$ cat config.mk
export PLATFORM = asap7
export DESIGN_NAME = blowfish128_ffunc_arbiter
export DESIGN_NICKNAME = d
export VERILOG_FILES = /design/src/rtl/blowfish128_ffunc_arbiter.sv
export SDC_FILE = /design/constraint.sdc
export NUM_CORES = 1
export LEC_CHECK = 0
export BUFFER_PORTS_ARGS = -buffer_cell BUFx2_ASAP7_75t_R
export CORE_AREA = 1 1 21.6 15.6
export CORNER = TC
export DETAILED_ROUTE_END_ITERATION = 10
export DIE_AREA = 0 0 22.6 16.6
export PLACE_DENSITY = 0.81
export SLEW_MARGIN = 0
export SYNTH_ARGS = -nofsm -noshare
export SYNTH_HDL_FRONTEND = slang
export SYNTH_SLANG_ARGS = --single-unit
$ cat constraint.sdc
# times in ps, capacitances in fF
create_clock -name Clk -period 285 [get_ports Clk]
set_input_delay 42.75 -clock Clk [delete_from_list [all_inputs] [get_ports Clk]]
set_output_delay 42.75 -clock Clk [all_outputs]
set_load 0.5 [all_outputs]
$ cat src/rtl/blowfish128_ffunc_arbiter.sv
// Shares one Blowfish-128 F-function unit between two cores over a level en/rdy handshake.
// Latency: rdy = F-unit latency + 2 cycles after en; a losing requester holds en until granted.
module blowfish128_ffunc_arbiter #(
   parameter int unsigned TIMEOUT_CYC = 64
) (
   input  logic        Clk,
   input  logic        RstN,
   input  logic        req0_en,
   input  logic [63:0] req0_x,
   output logic [63:0] req0_y,
   output logic        req0_rdy,
   input  logic        req1_en,
   input  logic [63:0] req1_x,
   output logic [63:0] req1_y,
   output logic        req1_rdy,
   output logic        ff_start,
   output logic [63:0] ff_x,
   input  logic        ff_done,
   input  logic [63:0] ff_y,
   output logic [1:0]  gnt,
   output logic        timeout_err
);

   typedef enum logic [2:0] {
      S_IDLE,
      S_ISSUE,
      S_WAIT,
      S_RESP,
      S_RELEASE
   } state_t;

   localparam logic [7:0] LP_TMO = 8'(TIMEOUT_CYC);

   state_t      r_state;
   state_t      w_state_nxt;
   logic        r_ptr;
   logic [1:0]  r_gnt;
   logic        r_ff_start;
   logic [63:0] r_ff_x;
   logic [63:0] r_req0_y;
   logic [63:0] r_req1_y;
   logic        r_req0_rdy;
   logic        r_req1_rdy;
   logic        r_tmo_err;
   logic [7:0]  r_cnt;

   logic        w_any_req;
   logic        w_sel;
   logic        w_own_en;
   logic [7:0]  w_cnt_inc;
   logic        w_tmo;
   logic        w_finish;
   logic [63:0] w_res;

   assign w_any_req = req0_en | req1_en;
   // Contention goes to the pointer; otherwise whoever is asking.
   assign w_sel     = (req0_en & req1_en) ? r_ptr : req1_en;
   assign w_own_en  = r_gnt[1] ? req1_en : req0_en;
   assign w_cnt_inc = r_cnt + 8'd1;
   assign w_tmo     = (w_cnt_inc == LP_TMO);
   assign w_finish  = ff_done | w_tmo;
   // A completion on the timeout edge wins, so real data beats the abort value.
   assign w_res     = ff_done ? ff_y : 64'h0;

   always_ff @(posedge Clk) begin
      if (!RstN) begin
         r_state <= S_IDLE;
      end else begin
         r_state <= w_state_nxt;
      end
   end

   always_comb begin
      w_state_nxt = r_state;
      case (r_state)
         S_IDLE:    if (w_any_req) w_state_nxt = S_ISSUE;
         S_ISSUE:   w_state_nxt = S_WAIT;
         S_WAIT:    if (w_finish) w_state_nxt = S_RESP;
         S_RESP:    w_state_nxt = S_RELEASE;
         S_RELEASE: if (!w_own_en) w_state_nxt = S_IDLE;
         default:   w_state_nxt = S_IDLE;
      endcase
   end

   always_ff @(posedge Clk) begin
      if (!RstN) begin
         r_ptr      <= 1'b0;
         r_gnt      <= 2'b00;
         r_ff_start <= 1'b0;
         r_ff_x     <= 64'h0;
         r_req0_y   <= 64'h0;
         r_req1_y   <= 64'h0;
         r_req0_rdy <= 1'b0;
         r_req1_rdy <= 1'b0;
         r_tmo_err  <= 1'b0;
         r_cnt      <= 8'd0;
      end else begin
         r_ff_start <= 1'b0;
         r_req0_rdy <= 1'b0;
         r_req1_rdy <= 1'b0;
         case (r_state)
            S_IDLE: begin
               if (w_any_req) begin
                  r_gnt      <= w_sel ? 2'b10 : 2'b01;
                  r_ff_x     <= w_sel ? req1_x : req0_x;
                  r_ff_start <= 1'b1;
               end
            end
            S_ISSUE: begin
               r_cnt <= 8'd0;
            end
            S_WAIT: begin
               r_cnt <= w_cnt_inc;
               if (w_finish) begin
                  if (r_gnt[1]) begin
                     r_req1_y   <= w_res;
                     r_req1_rdy <= 1'b1;
                  end else begin
                     r_req0_y   <= w_res;
                     r_req0_rdy <= 1'b1;
                  end
                  if (!ff_done) r_tmo_err <= 1'b1;
               end
            end
            S_RESP: begin
               r_ptr <= ~r_gnt[1];
            end
            S_RELEASE: begin
               if (!w_own_en) r_gnt <= 2'b00;
            end
            default: begin
               r_gnt <= 2'b00;
            end
         endcase
      end
   end

   assign req0_y      = r_req0_y;
   assign req0_rdy    = r_req0_rdy;
   assign req1_y      = r_req1_y;
   assign req1_rdy    = r_req1_rdy;
   assign ff_start    = r_ff_start;
   assign ff_x        = r_ff_x;
   assign gnt         = r_gnt;
   assign timeout_err = r_tmo_err;

endmodule

==> results of run 1 <==
[layout make-up]
type | instances | area share (%)
Timing Repair Buffer | 754 | 27.64
Multi-Input combinational cell | 713 | 34.11
Clock buffer | 43 | 2.940
Inverter | 210 | 4.424
Sequential cell | 210 | 29.40
Tap cell | 106 | 1.484
[placed cells by master (no fill, tap or decap)]
master      n
OR3x1       8
OA211x2     5
BUFx6f     20
AND2x2      6
AO21x1     69
INVx2       2
AO31x2      1
AND2x4      1
INVx1     208
OR4x1       2
AND5x1      1
AND3x1    203
AND4x2      1
BUFx4       4
BUFx4f      9
OAI21x1     3
AND4x1      7
AOI21x1   131
NAND2x1     5
BUFx2     704
DFFHQNx1  210
OR5x1       2
BUFx3      33
NOR3x1      2
BUFx24      1
AO32x1      3
NAND2x2     1
BUFx8      22
BUFx10      4
XOR2x2      1
OA21x2    261
[power by group through the flow]
| stage | clock, W | sequential (W) | combinational (W) |
|---|---|---|---|
| global route | 0.000732 | 0.00103 | 0.000755 |
| detailed placement | 0 | 0.00105 | 0.000612 |
| CTS | 0.000703 | 0.00102 | 0.000710 |
| finish | 0.000699 | 0.00102 | 0.000728 |
| global placement | 0 | 0.00105 | 0.000608 |
| floorplan | 0 | 0.00105 | 0.000448 |
[critical path, stage by stage, from the launching register on]
cell,delay [ps]
DFFHQNx1,65
INVx2,21
AND4x2,52
BUFx24,35
BUFx3,38
AOI21x1,11
OA21x2,27
[metrics by stage]
stage / instance area (µm²) / setup slack, ps / hold WS [ps] / total power [W] / utilization (%)
floorplan: 151.5 / 40.65 / 51.73 / 0.001497 / -
global placement: 179.9 / 24.37 / 53.54 / 0.001660 / 61.11
detailed placement: 179.9 / 18.67 / 54.19 / 0.001664 / 61.11
CTS: 205.5 / 11.94 / 0.03440 / 0.002436 / 69.80
global route: 208.3 / 0.7318 / -0.3451 / 0.002513 / 70.74
finish: 208.3 / 0.4876 / 5.477 / 0.002450 / 70.74
[kinds of logic (layout without fill, tap and decap cells)]
group,after synthesis,in the layout,synth area share [%]
compound gates,473,473,32.65
xor+xnor,1,1,0.1059
buf+inv,328,1007,12.69
flops,210,210,40.42
simple gates,239,239,14.13
[repair_timing]
action / CTS / global route
setup endpoints to repair: 0 / 4
hold buffers: 267 / 38
endpoints found under the hold margin: 193 / 52
gates resized for setup: 0 / 1
setup buffers: 0 / 0
[flip-flops by register name, summed over array words and instances, names as in the netlist]
signal	count
gnt	2
ff_start	1
r_state	3
r_cnt	8
req0_rdy	1
r_ptr	1
ff_x	64
req0_y	64
req1_y	64
timeout_err	1
req1_rdy	1
[metal layers]
metal  routed length (µm)  GRT usage [%]
M2                   1414          28.13
M3                   2068          26.59
M4                    525          4.268
M5                    260          4.355
M6                      0              0
M7                      0              0
[final timing paths]
path	startpoint	to	slack, ps	cells after the start
min	ff_y[39]	req1_y[39]$_SDFFE_PN0P_	5	4
max reg2reg	r_state[1]$_SDFFE_PN0P_	req1_y[41]$_SDFFE_PN0P_	0.5	6
min reg2reg	timeout_err$_SDFFE_PN0P_	timeout_err$_SDFFE_PN0P_	54	1
max	r_state[1]$_SDFFE_PN0P_	req1_y[41]$_SDFFE_PN0P_	0.5	6
==> impl_metrics.xml, run 1 <==
<?xml version="1.0" encoding="UTF-8"?>
<metrics>
  <group name="drt">
    <metric name="route.vias.total" unit="">14090</metric>
    <metric name="detail-route-antenna-nets" unit="">0</metric>
    <metric name="first_iter_violations" unit="">351</metric>
    <metric name="wire_per_inst" unit="µm">2.097</metric>
    <metric name="post-route-drc-count" unit="">0</metric>
    <metric name="drtPass1Iterations" unit="">5</metric>
    <metric name="totalWireLength" unit="µm">4269</metric>
    <metric name="routed_via_density" unit="">6.919</metric>
  </group>
  <group name="floorplanning">
    <metric name="core-area" unit="µm²">294.4</metric>
    <metric name="dieWidth" unit="µm">22.60</metric>
    <metric name="fp-row-count" unit="">53</metric>
    <metric name="die_area" unit="µm²">375.2</metric>
    <metric name="top_level_ports" unit="">395</metric>
    <metric name="starting_density" unit="%">51.46</metric>
    <metric name="floorplan.die.height" unit="µm">16.60</metric>
  </group>
  <group name="logic_synthesis">
    <metric name="yosysWarnings" unit="">1</metric>
    <metric name="yosysTopAreaCell" unit="">DFFHQNx1</metric>
    <metric name="syn_nets" unit="">1448</metric>
    <metric name="synth_sequential_area_ratio" unit="%">40.42</metric>
    <metric name="async_reset_ff_share" unit="%">0</metric>
    <metric name="synth-seq-cells" unit="">210</metric>
    <metric name="netlist.area_leader.share" unit="%">40.42</metric>
    <metric name="post_synth_instance_area" unit="µm²">151.5</metric>
    <metric name="most_frequent_cell_after_synthesis" unit="">OA21x2</metric>
    <metric name="synthesis.instances" unit="">1251</metric>
    <metric name="avgSynthCellArea" unit="µm²">0.1211</metric>
    <metric name="synth_top_cells_by_area" unit="">DFFHQNx1, OA21x2, AND3x1</metric>
    <metric name="synthTopCellsByCount" unit="">OA21x2, DFFHQNx1, INVx1</metric>
    <metric name="flip_flop_cell_with_the_highest_count_after_synthesis" unit="">DFFHQNx1</metric>
    <metric name="post_synthesis_cell_type_count" unit="">28</metric>
  </group>
  <group name="global_routing">
    <metric name="grt_first_pass_wirelength" unit="µm">6518</metric>
    <metric name="grt_use_total" unit="%">13.01</metric>
    <metric name="globalRoute.totalOverflow" unit="">0</metric>
    <metric name="grt_pass1_vias" unit="">13220</metric>
    <metric name="grt_start_max_net_pins" unit="">85</metric>
  </group>
  <group name="pwr">
    <metric name="power-per-cell-area" unit="mW/mm²">11760</metric>
    <metric name="switching_power_of_the_nets" unit="W">0.0006693</metric>
    <metric name="swShare" unit="%">27.32</metric>
    <metric name="share_clk_of_total_power" unit="%">28.5</metric>
    <metric name="power_frac_seq" unit="%">41.8</metric>
    <metric name="internal_power" unit="W">0.001781</metric>
    <metric name="p_leak" unit="nW">207.3</metric>
    <metric name="combPwrFrac" unit="%">29.7</metric>
    <metric name="vdd_drop_max" unit="V">0.005117</metric>
  </group>
  <group name="flow_run">
    <metric name="max-cap-violations" unit="">0</metric>
  </group>
  <group name="setup_path">
    <metric name="cp_data_required_time" unit="ps">372</metric>
    <metric name="endpoint_kind" unit="">flip-flop</metric>
    <metric name="critPathMaxFanout" unit="">44</metric>
    <metric name="setup_crit_path_kind" unit="">reg2reg</metric>
    <metric name="worstSetupStartpointType" unit="">flip-flop</metric>
    <metric name="worst_ep_arrival_time" unit="ps">372</metric>
  </group>
  <group name="clock_network">
    <metric name="cts_sinks" unit="">210</metric>
    <metric name="cts_max_path_bufs" unit="">3</metric>
    <metric name="worst_setup_hold_path_clk_slew" unit="ps">17</metric>
    <metric name="ctsRootBufferMaster" unit="">BUFx4</metric>
    <metric name="tritoncts.num_buffers" unit="">24</metric>
    <metric name="worstSkewPairLatency" unit="ps">95</metric>
    <metric name="h-tree-depth" unit="">1</metric>
    <metric name="tritoncts" unit="">built</metric>
  </group>
  <group name="place">
    <metric name="dp.cells" unit="">1688</metric>
    <metric name="globalplace.congestion" unit="">0.5884</metric>
    <metric name="detailedPlacementHpwl" unit="µm">2831</metric>
    <metric name="place.port_buffers" unit="">394</metric>
  </group>
  <group name="timing">
    <metric name="unrepaired_setup_endpoints_after_global_routing" unit="">no</metric>
    <metric name="setup_total_negative_slack" unit="ps">0</metric>
    <metric name="maxClockFrequency" unit="GHz">3.515</metric>
    <metric name="timing.max_slew.rel_slack" unit="%">55.30</metric>
    <metric name="timing_worst_slew_pin_value" unit="ps">143.0</metric>
    <metric name="timing.final.crit_share" unit="%">99.83</metric>
    <metric name="setup_viol" unit="">0</metric>
    <metric name="final_hold_fails" unit="">0</metric>
    <metric name="layout_min_cycle_time" unit="ps">284.5</metric>
    <metric name="timing.final.max_slew_violations" unit="">0</metric>
    <metric name="finClkSkew" unit="ps">6.354</metric>
  </group>
  <group name="outcome">
    <metric name="status" unit="">completed</metric>
  </group>
  <group name="cells_and_area">
    <metric name="num-nets-final" unit="">2110</metric>
    <metric name="area_of_the_multi_input_gates" unit="µm²">71.05</metric>
    <metric name="fin_cells" unit="">2036</metric>
    <metric name="area_growth_syn_to_layout" unit="%">37.47</metric>
    <metric name="antenna_cells" unit="">0</metric>
    <metric name="register_area" unit="µm²">61.24</metric>
    <metric name="drive_above_1_share" unit="%">55.75</metric>
    <metric name="fillers" unit="">1336</metric>
  </group>
  <group name="worst_hold_path">
    <metric name="type_of_the_worst_min_delay_path" unit="">in2reg</metric>
  </group>
</metrics>
No activity file was read; power rests on OpenSTA's default activity.
==> run 2, diff against run 1 <==
- PLACE_DENSITY: 0.81 -> 0.86
==> run 2 against run 1 <==
Net effect:
- fmax shrank 2.1%
- sequential share of layout area shrank 0.13 points
- sequential power is essentially flat
- the flow now finishes with violations (negative setup slack)
- wire length grew 3.2%
- register-to-register slack lost 6 ps
- total power shrank 1.4%
==> impl_metrics.xml, run 2 (same netlist as run 1, synthesis figures left out) <==
<?xml version="1.0" encoding="UTF-8"?>
<metrics>
  <group name="clock_network">
    <metric name="worstSkewPairLatency" unit="ps">98</metric>
    <metric name="tritoncts.num_buffers" unit="">24</metric>
    <metric name="ctsRootBufferMaster" unit="">BUFx4</metric>
    <metric name="worst_setup_hold_path_clk_slew" unit="ps">18</metric>
    <metric name="cts_max_path_bufs" unit="">3</metric>
    <metric name="cts_sinks" unit="">210</metric>
    <metric name="h-tree-depth" unit="">1</metric>
    <metric name="tritoncts" unit="">built</metric>
  </group>
  <group name="setup_path">
    <metric name="cp_slowest_stage_delay" unit="ps">70</metric>
    <metric name="setup_crit_path_kind" unit="">reg2reg</metric>
    <metric name="worstPathCellList" unit="">NOR3x1 -&gt; AO31x2 -&gt; BUFx24 -&gt; AOI21x1 -&gt; OA21x2</metric>
    <metric name="r2r_startpoint" unit="">r_cnt[2]$_SDFFE_PN0P_</metric>
    <metric name="worstSetupStartpointType" unit="">flip-flop</metric>
    <metric name="worst_reg2reg_endpoint" unit="">req0_y[41]$_SDFFE_PN0P_</metric>
    <metric name="cp_slowest_cell" unit="">DFFHQNx1</metric>
    <metric name="worstRegToRegCells" unit="">5</metric>
    <metric name="endpoint_kind" unit="">flip-flop</metric>
    <metric name="cp_data_required_time" unit="ps">365</metric>
    <metric name="critPathMaxFanout" unit="">46</metric>
    <metric name="rrSetupSlack" unit="ps">-6</metric>
    <metric name="worst_ep_arrival_time" unit="ps">370</metric>
  </group>
  <group name="place">
    <metric name="detailedPlacementHpwl" unit="µm">2759</metric>
    <metric name="globalplace.congestion" unit="">0.5843</metric>
    <metric name="dp_worst_setup_slack" unit="ps">13.58</metric>
    <metric name="place.port_buffers" unit="">394</metric>
  </group>
  <group name="timing">
    <metric name="setup_viol" unit="">12</metric>
    <metric name="setup_total_negative_slack" unit="ps">-32.17</metric>
    <metric name="timing.max_slew.rel_slack" unit="%">17.89</metric>
    <metric name="final.setup.worst_slack" unit="ps">-5.719</metric>
    <metric name="timing_worst_slew_pin_value" unit="ps">262.8</metric>
    <metric name="whs" unit="ps">4.699</metric>
    <metric name="timing.final.crit_share" unit="%">102.0</metric>
    <metric name="layout_min_cycle_time" unit="ps">290.7</metric>
    <metric name="final_hold_fails" unit="">0</metric>
    <metric name="finClkSkew" unit="ps">9.142</metric>
    <metric name="maxClockFrequency" unit="GHz">3.440</metric>
    <metric name="timing.final.max_slew_violations" unit="">0</metric>
  </group>
  <group name="cells_and_area">
    <metric name="num-nets-final" unit="">2123</metric>
    <metric name="drive_above_1_share" unit="%">55.98</metric>
    <metric name="commonest_non_fill_non_tap_cell_in_the_layout" unit="">BUFx2</metric>
    <metric name="area_growth_syn_to_layout" unit="%">38.06</metric>
    <metric name="most-common-layout-cells" unit="">BUFx2, OA21x2, DFFHQNx1</metric>
    <metric name="antenna_cells" unit="">0</metric>
    <metric name="fillers" unit="">1259</metric>
  </group>
  <group name="floorplanning">
    <metric name="core-area" unit="µm²">294.4</metric>
    <metric name="top_level_ports" unit="">395</metric>
    <metric name="dieWidth" unit="µm">22.60</metric>
    <metric name="fp-row-count" unit="">53</metric>
    <metric name="starting_density" unit="%">51.46</metric>
    <metric name="die_area" unit="µm²">375.2</metric>
    <metric name="floorplan.die.height" unit="µm">16.60</metric>
  </group>
  <group name="worst_hold_path">
    <metric name="type_of_the_worst_min_delay_path" unit="">in2reg</metric>
    <metric name="holdPathEnd" unit="">ff_x[55]$_SDFFE_PN0P_</metric>
    <metric name="holdPathStages" unit="">4</metric>
    <metric name="worstHoldStart" unit="">req0_x[55]</metric>
  </group>
  <group name="global_routing">
    <metric name="grt_use_total" unit="%">13.13</metric>
    <metric name="globalRoute.totalOverflow" unit="">0</metric>
    <metric name="grt_pass1_vias" unit="">13170</metric>
    <metric name="grt_first_pass_wirelength" unit="µm">6554</metric>
    <metric name="grt_start_max_net_pins" unit="">102</metric>
  </group>
  <group name="drt">
    <metric name="drtPass1Iterations" unit="">6</metric>
    <metric name="route.vias.total" unit="">14530</metric>
    <metric name="first_iter_violations" unit="">301</metric>
    <metric name="totalWireLength" unit="µm">4405</metric>
    <metric name="post-route-drc-count" unit="">0</metric>
    <metric name="detail-route-antenna-nets" unit="">0</metric>
    <metric name="wire_per_inst" unit="µm">2.153</metric>
    <metric name="routed_via_density" unit="">7.101</metric>
  </group>
  <group name="flow_run">
    <metric name="max-cap-violations" unit="">0</metric>
  </group>
  <group name="outcome">
    <metric name="failed_checks" unit="">negative setup slack</metric>
    <metric name="status" unit="">complete, but fails checks</metric>
  </group>
  <group name="pwr">
    <metric name="power" unit="W">0.002416</metric>
    <metric name="power-per-cell-area" unit="mW/mm²">11550</metric>
    <metric name="vdd_drop_max" unit="V">0.004664</metric>
    <metric name="p_leak" unit="nW">208.0</metric>
  </group>
</metrics>
## run 2: cell count changes in the layout (fill, tap and decap cells not counted)
cell and delta:
BUFx2 +27, BUFx10 -4, AND2x4 -1, AND2x6 +1, BUFx3 -14, BUFx12f +1
BUFx24 +2, BUFx6f +1, BUFx4f -3
## run 2: layout make-up
type | count | area [µm²] | share of cell area, %
inverters | 210 | 9.215 | 4.405
well taps | 106 | 3.091 | 1.478
repair buffers | 767 | 59.03 | 28.22
multi-input cells | 713 | 71.08 | 33.98
clock buffers | 40 | 5.511 | 2.635
flip-flops and latches | 210 | 61.24 | 29.28
## run 2: power breakdown
group | switching, W | internal, W
combinational | 0.000332 | 0.000405
clock | 0.000307 | 0.000347
sequential | 0.0000309 | 0.000993
## run 2: worst max path at each step
stage	start	end	slack (ps)	cells after the start
after global placement	r_state[1]$_SDFFE_PN0P_	req0_y[34]$_SDFFE_PN0P_	21	5
after CTS	r_state[1]$_SDFFE_PN0P_	req0_y[38]$_SDFFE_PN0P_	6	6
after detailed placement	r_state[1]$_SDFFE_PN0P_	req0_y[35]$_SDFFE_PN0P_	14	5
after floorplan	r_state[1]$_SDFFE_PN0P_	req1_y[14]$_SDFFE_PN0P_	41	6
after global routing	r_state[1]$_SDFFE_PN0P_	ff_x[28]$_SDFFE_PN0P_	-2	7
final	r_cnt[2]$_SDFFE_PN0P_	req0_y[41]$_SDFFE_PN0P_	-6	5
## run 2: worst max-delay path, delay by kind of cell (launching register included)
| kind | cells | cell delay (ps) |
|---|---|---|
| AOI/OAI and AO/OA | 3 | 96 |
| and+or+nand+nor | 1 | 30 |
| DFF | 1 | 70 |
| buffers and inverters | 1 | 45 |
## run 2: repair_timing
| item | in CTS | in global routing |
|---|---|---|
| hold endpoints to repair | 199 | 85 |
| endpoints found under the setup margin | 0 | 38 |
| gates resized for setup | 0 | 3 |
| setup buffers | 0 | 4 |
| hold buffers | 268 | 62 |
## run 2: per-layer routing
layer	vias up	part of all wire, %	GRT usage [%]	wire (µm)
M6	0	0	0	0
M5	0	6.7	5.051	296
M2	7416	31	27.46	1384
M1	5514	-	-	-
M3	1254	50	27.06	2183
M4	345	12	4.444	541
M7	-	0	0	0
## run 2: metrics by stage
stage / area, µm² / util (%) / std cells
2_1_floorplan: 151.5 / - / 1251
3_3_place_gp: 179.1 / 60.84 / 1673
3_5_place_dp: 179.1 / 60.84 / 1673
4_1_cts: 204.2 / 69.35 / 1981
5_1_grt: 209.2 / 71.04 / 2046
6_report: 209.2 / 71.04 / 2046
==> run 3, diff against run 2 <==
- CORE_AREA: 1 1 21.6 15.6 -> 1 1 21.4 15.5
- CTS_BUF_LIST: not set -> BUFx8_ASAP7_75t_R
- DIE_AREA: 0 0 22.6 16.6 -> 0 0 22.4 16.5
- PLACE_DENSITY: 0.86 -> 0.87
==> run 3 against run 2 <==
Net effect:
- the flow still finishes with violations (negative setup slack)
- sequential share of layout area grew 2.4 points
- die area shrank 1.5%
- clock power grew 9.0%
- total power fell by 2.1%
- flip-flop and latch count is the same
- largest power group unchanged
==> impl_metrics.xml, run 3 (same netlist as run 1, synthesis figures left out) <==
<?xml version="1.0" encoding="UTF-8"?>
<metrics>
  <group name="outcome">
    <metric name="status" unit="">complete, but fails checks</metric>
    <metric name="failed_checks" unit="">negative setup slack</metric>
  </group>
  <group name="setup_path">
    <metric name="worstSetupStartpointType" unit="">flip-flop</metric>
    <metric name="crit_path_start" unit="">gnt[1]$_SDFFE_PN0P_</metric>
    <metric name="critPathMaxFanout" unit="">77</metric>
    <metric name="rrSetupSlack" unit="ps">-10</metric>
    <metric name="cp_slowest_cell" unit="">DFFHQNx1</metric>
    <metric name="r2r_startpoint" unit="">gnt[1]$_SDFFE_PN0P_</metric>
    <metric name="cp_slowest_stage_delay" unit="ps">70</metric>
    <metric name="worst_ep_arrival_time" unit="ps">363</metric>
    <metric name="cp_data_required_time" unit="ps">353</metric>
    <metric name="setup_crit_path_kind" unit="">reg2reg</metric>
    <metric name="worstPathCellList" unit="">AND4x2 -&gt; BUFx24 -&gt; AND3x1 -&gt; OA21x2</metric>
    <metric name="endpoint_kind" unit="">flip-flop</metric>
  </group>
  <group name="cells_and_area">
    <metric name="area_growth_syn_to_layout" unit="%">27.62</metric>
    <metric name="final_util" unit="%">66.37</metric>
    <metric name="num-nets-final" unit="">1901</metric>
    <metric name="commonest_non_fill_non_tap_cell_in_the_layout" unit="">BUFx2</metric>
    <metric name="stdcell_area" unit="µm²">193.3</metric>
    <metric name="antenna_cells" unit="">0</metric>
    <metric name="drive_above_1_share" unit="%">49.91</metric>
    <metric name="most-common-layout-cells" unit="">BUFx2, OA21x2, INVx1</metric>
  </group>
  <group name="worst_hold_path">
    <metric name="type_of_the_worst_min_delay_path" unit="">in2reg</metric>
    <metric name="worstHoldStart" unit="">ff_y[59]</metric>
  </group>
  <group name="timing">
    <metric name="timing.final.crit_share" unit="%">103.5</metric>
    <metric name="layout_min_cycle_time" unit="ps">294.9</metric>
    <metric name="timing.final.max_slew_violations" unit="">0</metric>
    <metric name="finClkSkew" unit="ps">4.083</metric>
    <metric name="maxClockFrequency" unit="GHz">3.391</metric>
    <metric name="timing.max_slew.rel_slack" unit="%">37.03</metric>
    <metric name="final_hold_fails" unit="">0</metric>
    <metric name="setup_viol" unit="">17</metric>
    <metric name="unrepaired_setup_endpoints_after_global_routing" unit="">no</metric>
    <metric name="final.setup.worst_slack" unit="ps">-9.880</metric>
    <metric name="setup_total_negative_slack" unit="ps">-102.8</metric>
    <metric name="timing_worst_slew_pin_value" unit="ps">201.5</metric>
  </group>
  <group name="global_routing">
    <metric name="grt_pass1_vias" unit="">12410</metric>
    <metric name="globalRoute.totalOverflow" unit="">0</metric>
    <metric name="grt_start_max_net_pins" unit="">96</metric>
    <metric name="grt_use_total" unit="%">12.51</metric>
    <metric name="grt_first_pass_wirelength" unit="µm">6139</metric>
  </group>
  <group name="floorplanning">
    <metric name="top_level_ports" unit="">395</metric>
    <metric name="floorplan.die.height" unit="µm">16.50</metric>
    <metric name="die_area" unit="µm²">369.6</metric>
    <metric name="dieWidth" unit="µm">22.40</metric>
    <metric name="core-area" unit="µm²">291.3</metric>
    <metric name="fp-row-count" unit="">53</metric>
    <metric name="starting_density" unit="%">52.00</metric>
  </group>
  <group name="drt">
    <metric name="drtPass1Iterations" unit="">4</metric>
    <metric name="totalWireLength" unit="µm">3956</metric>
    <metric name="post-route-drc-count" unit="">0</metric>
    <metric name="detailroute.wirelength.m3" unit="µm">1830</metric>
    <metric name="routed_via_density" unit="">7.148</metric>
    <metric name="route.vias.total" unit="">13060</metric>
    <metric name="drt-m2-wl" unit="µm">1311</metric>
    <metric name="wire_per_inst" unit="µm">2.165</metric>
    <metric name="detail-route-antenna-nets" unit="">0</metric>
    <metric name="m4WireLength" unit="µm">490</metric>
    <metric name="first_iter_violations" unit="">200</metric>
  </group>
  <group name="place">
    <metric name="detailedPlacementHpwl" unit="µm">2741</metric>
    <metric name="globalplace.congestion" unit="">0.5841</metric>
    <metric name="place.port_buffers" unit="">394</metric>
    <metric name="placedInstanceArea" unit="µm²">178.4</metric>
  </group>
  <group name="clock_network">
    <metric name="tritoncts.num_buffers" unit="">25</metric>
    <metric name="cts_sinks" unit="">210</metric>
    <metric name="tritoncts" unit="">built</metric>
    <metric name="cts_max_path_bufs" unit="">3</metric>
    <metric name="worst_setup_hold_path_clk_slew" unit="ps">15</metric>
    <metric name="ctsRootBufferMaster" unit="">BUFx8</metric>
    <metric name="h-tree-depth" unit="">1</metric>
    <metric name="post-cts-setup-buffer-count" unit="">0</metric>
    <metric name="worstSkewPairLatency" unit="ps">80</metric>
  </group>
  <group name="flow_run">
    <metric name="max-cap-violations" unit="">0</metric>
  </group>
  <group name="pwr">
    <metric name="power" unit="W">0.002365</metric>
    <metric name="p_leak" unit="nW">191.4</metric>
    <metric name="power-per-cell-area" unit="mW/mm²">12230</metric>
    <metric name="vdd_drop_max" unit="V">0.004802</metric>
  </group>
</metrics>
-- run 3: changes by cell type in the layout (fill, tap and decap cells not counted), moves of 3 or more --
cell / delta
BUFx4: -3
BUFx8: +11
BUFx6f: -6
BUFx3: -7
BUFx4f: -6
BUFx10: +3
BUFx2: -221
INVx1: +9
-- run 3: final timing paths --
check,to,cells past startpoint
setup reg to reg,req0_y[53]$_SDFFE_PN0P_,4
hold / removal,req1_y[59]$_SDFFE_PN0P_,3
hold reg to reg,timeout_err$_SDFFE_PN0P_,1
setup / recovery,req0_y[53]$_SDFFE_PN0P_,4
-- run 3: report_power, final --
part	internal (W)	total [W]	switching, W
sequential	0.000994	0.00103	0.0000315
clock	0.000397	0.000713	0.000315
combinational	0.000330	0.000627	0.000297
-- run 3: layout make-up --
cell class | count | area (µm²)
clock inverters | 11 | 0.5249
well taps | 106 | 3.091
repair buffers | 544 | 42.44
multi-input cells | 713 | 71.06
clock buffers | 33 | 5.774
inverters | 210 | 9.215
flip-flops and latches | 210 | 61.24
fillers | 1373 | 97.98
-- run 3: stage by stage --
stage	setup slack, ps	hold slack [ps]	cells
2_1_floorplan	40.65	51.73	1251
3_3_place_gp	27.14	54.03	1665
3_5_place_dp	19.48	54.15	1665
4_1_cts	19.31	0.005392	1816
5_1_grt	1.312	0.07581	1827
6_report	-9.880	2.334	1827
-- run 3: critical path, delay by kind of cell, from the launching register on --
kind / cells / cell delay, ps
AOI/OAI and AO/OA: 1 / 22
buffers and inverters: 1 / 33
DFF: 1 / 70
and+or+nand+nor: 2 / 93
-- run 3: repair_timing --
| item | 4_1_cts | 5_1_grt |
|---|---|---|
| hold buffers | 107 | 11 |
| gates resized for setup | 0 | 2 |
| setup endpoints to repair | 0 | 7 |
| hold endpoints to repair | 132 | 16 |
-- run 3: routing by layer --
layer	part of all wire (%)	track usage, %	vias up
M1	-	-	5073
M2	33	27.32	6625
M3	46	24.76	1042
M4	12	4.024	318
M5	8.1	5.150	2
M6	0.025	0.03353	0
M7	0	0	-
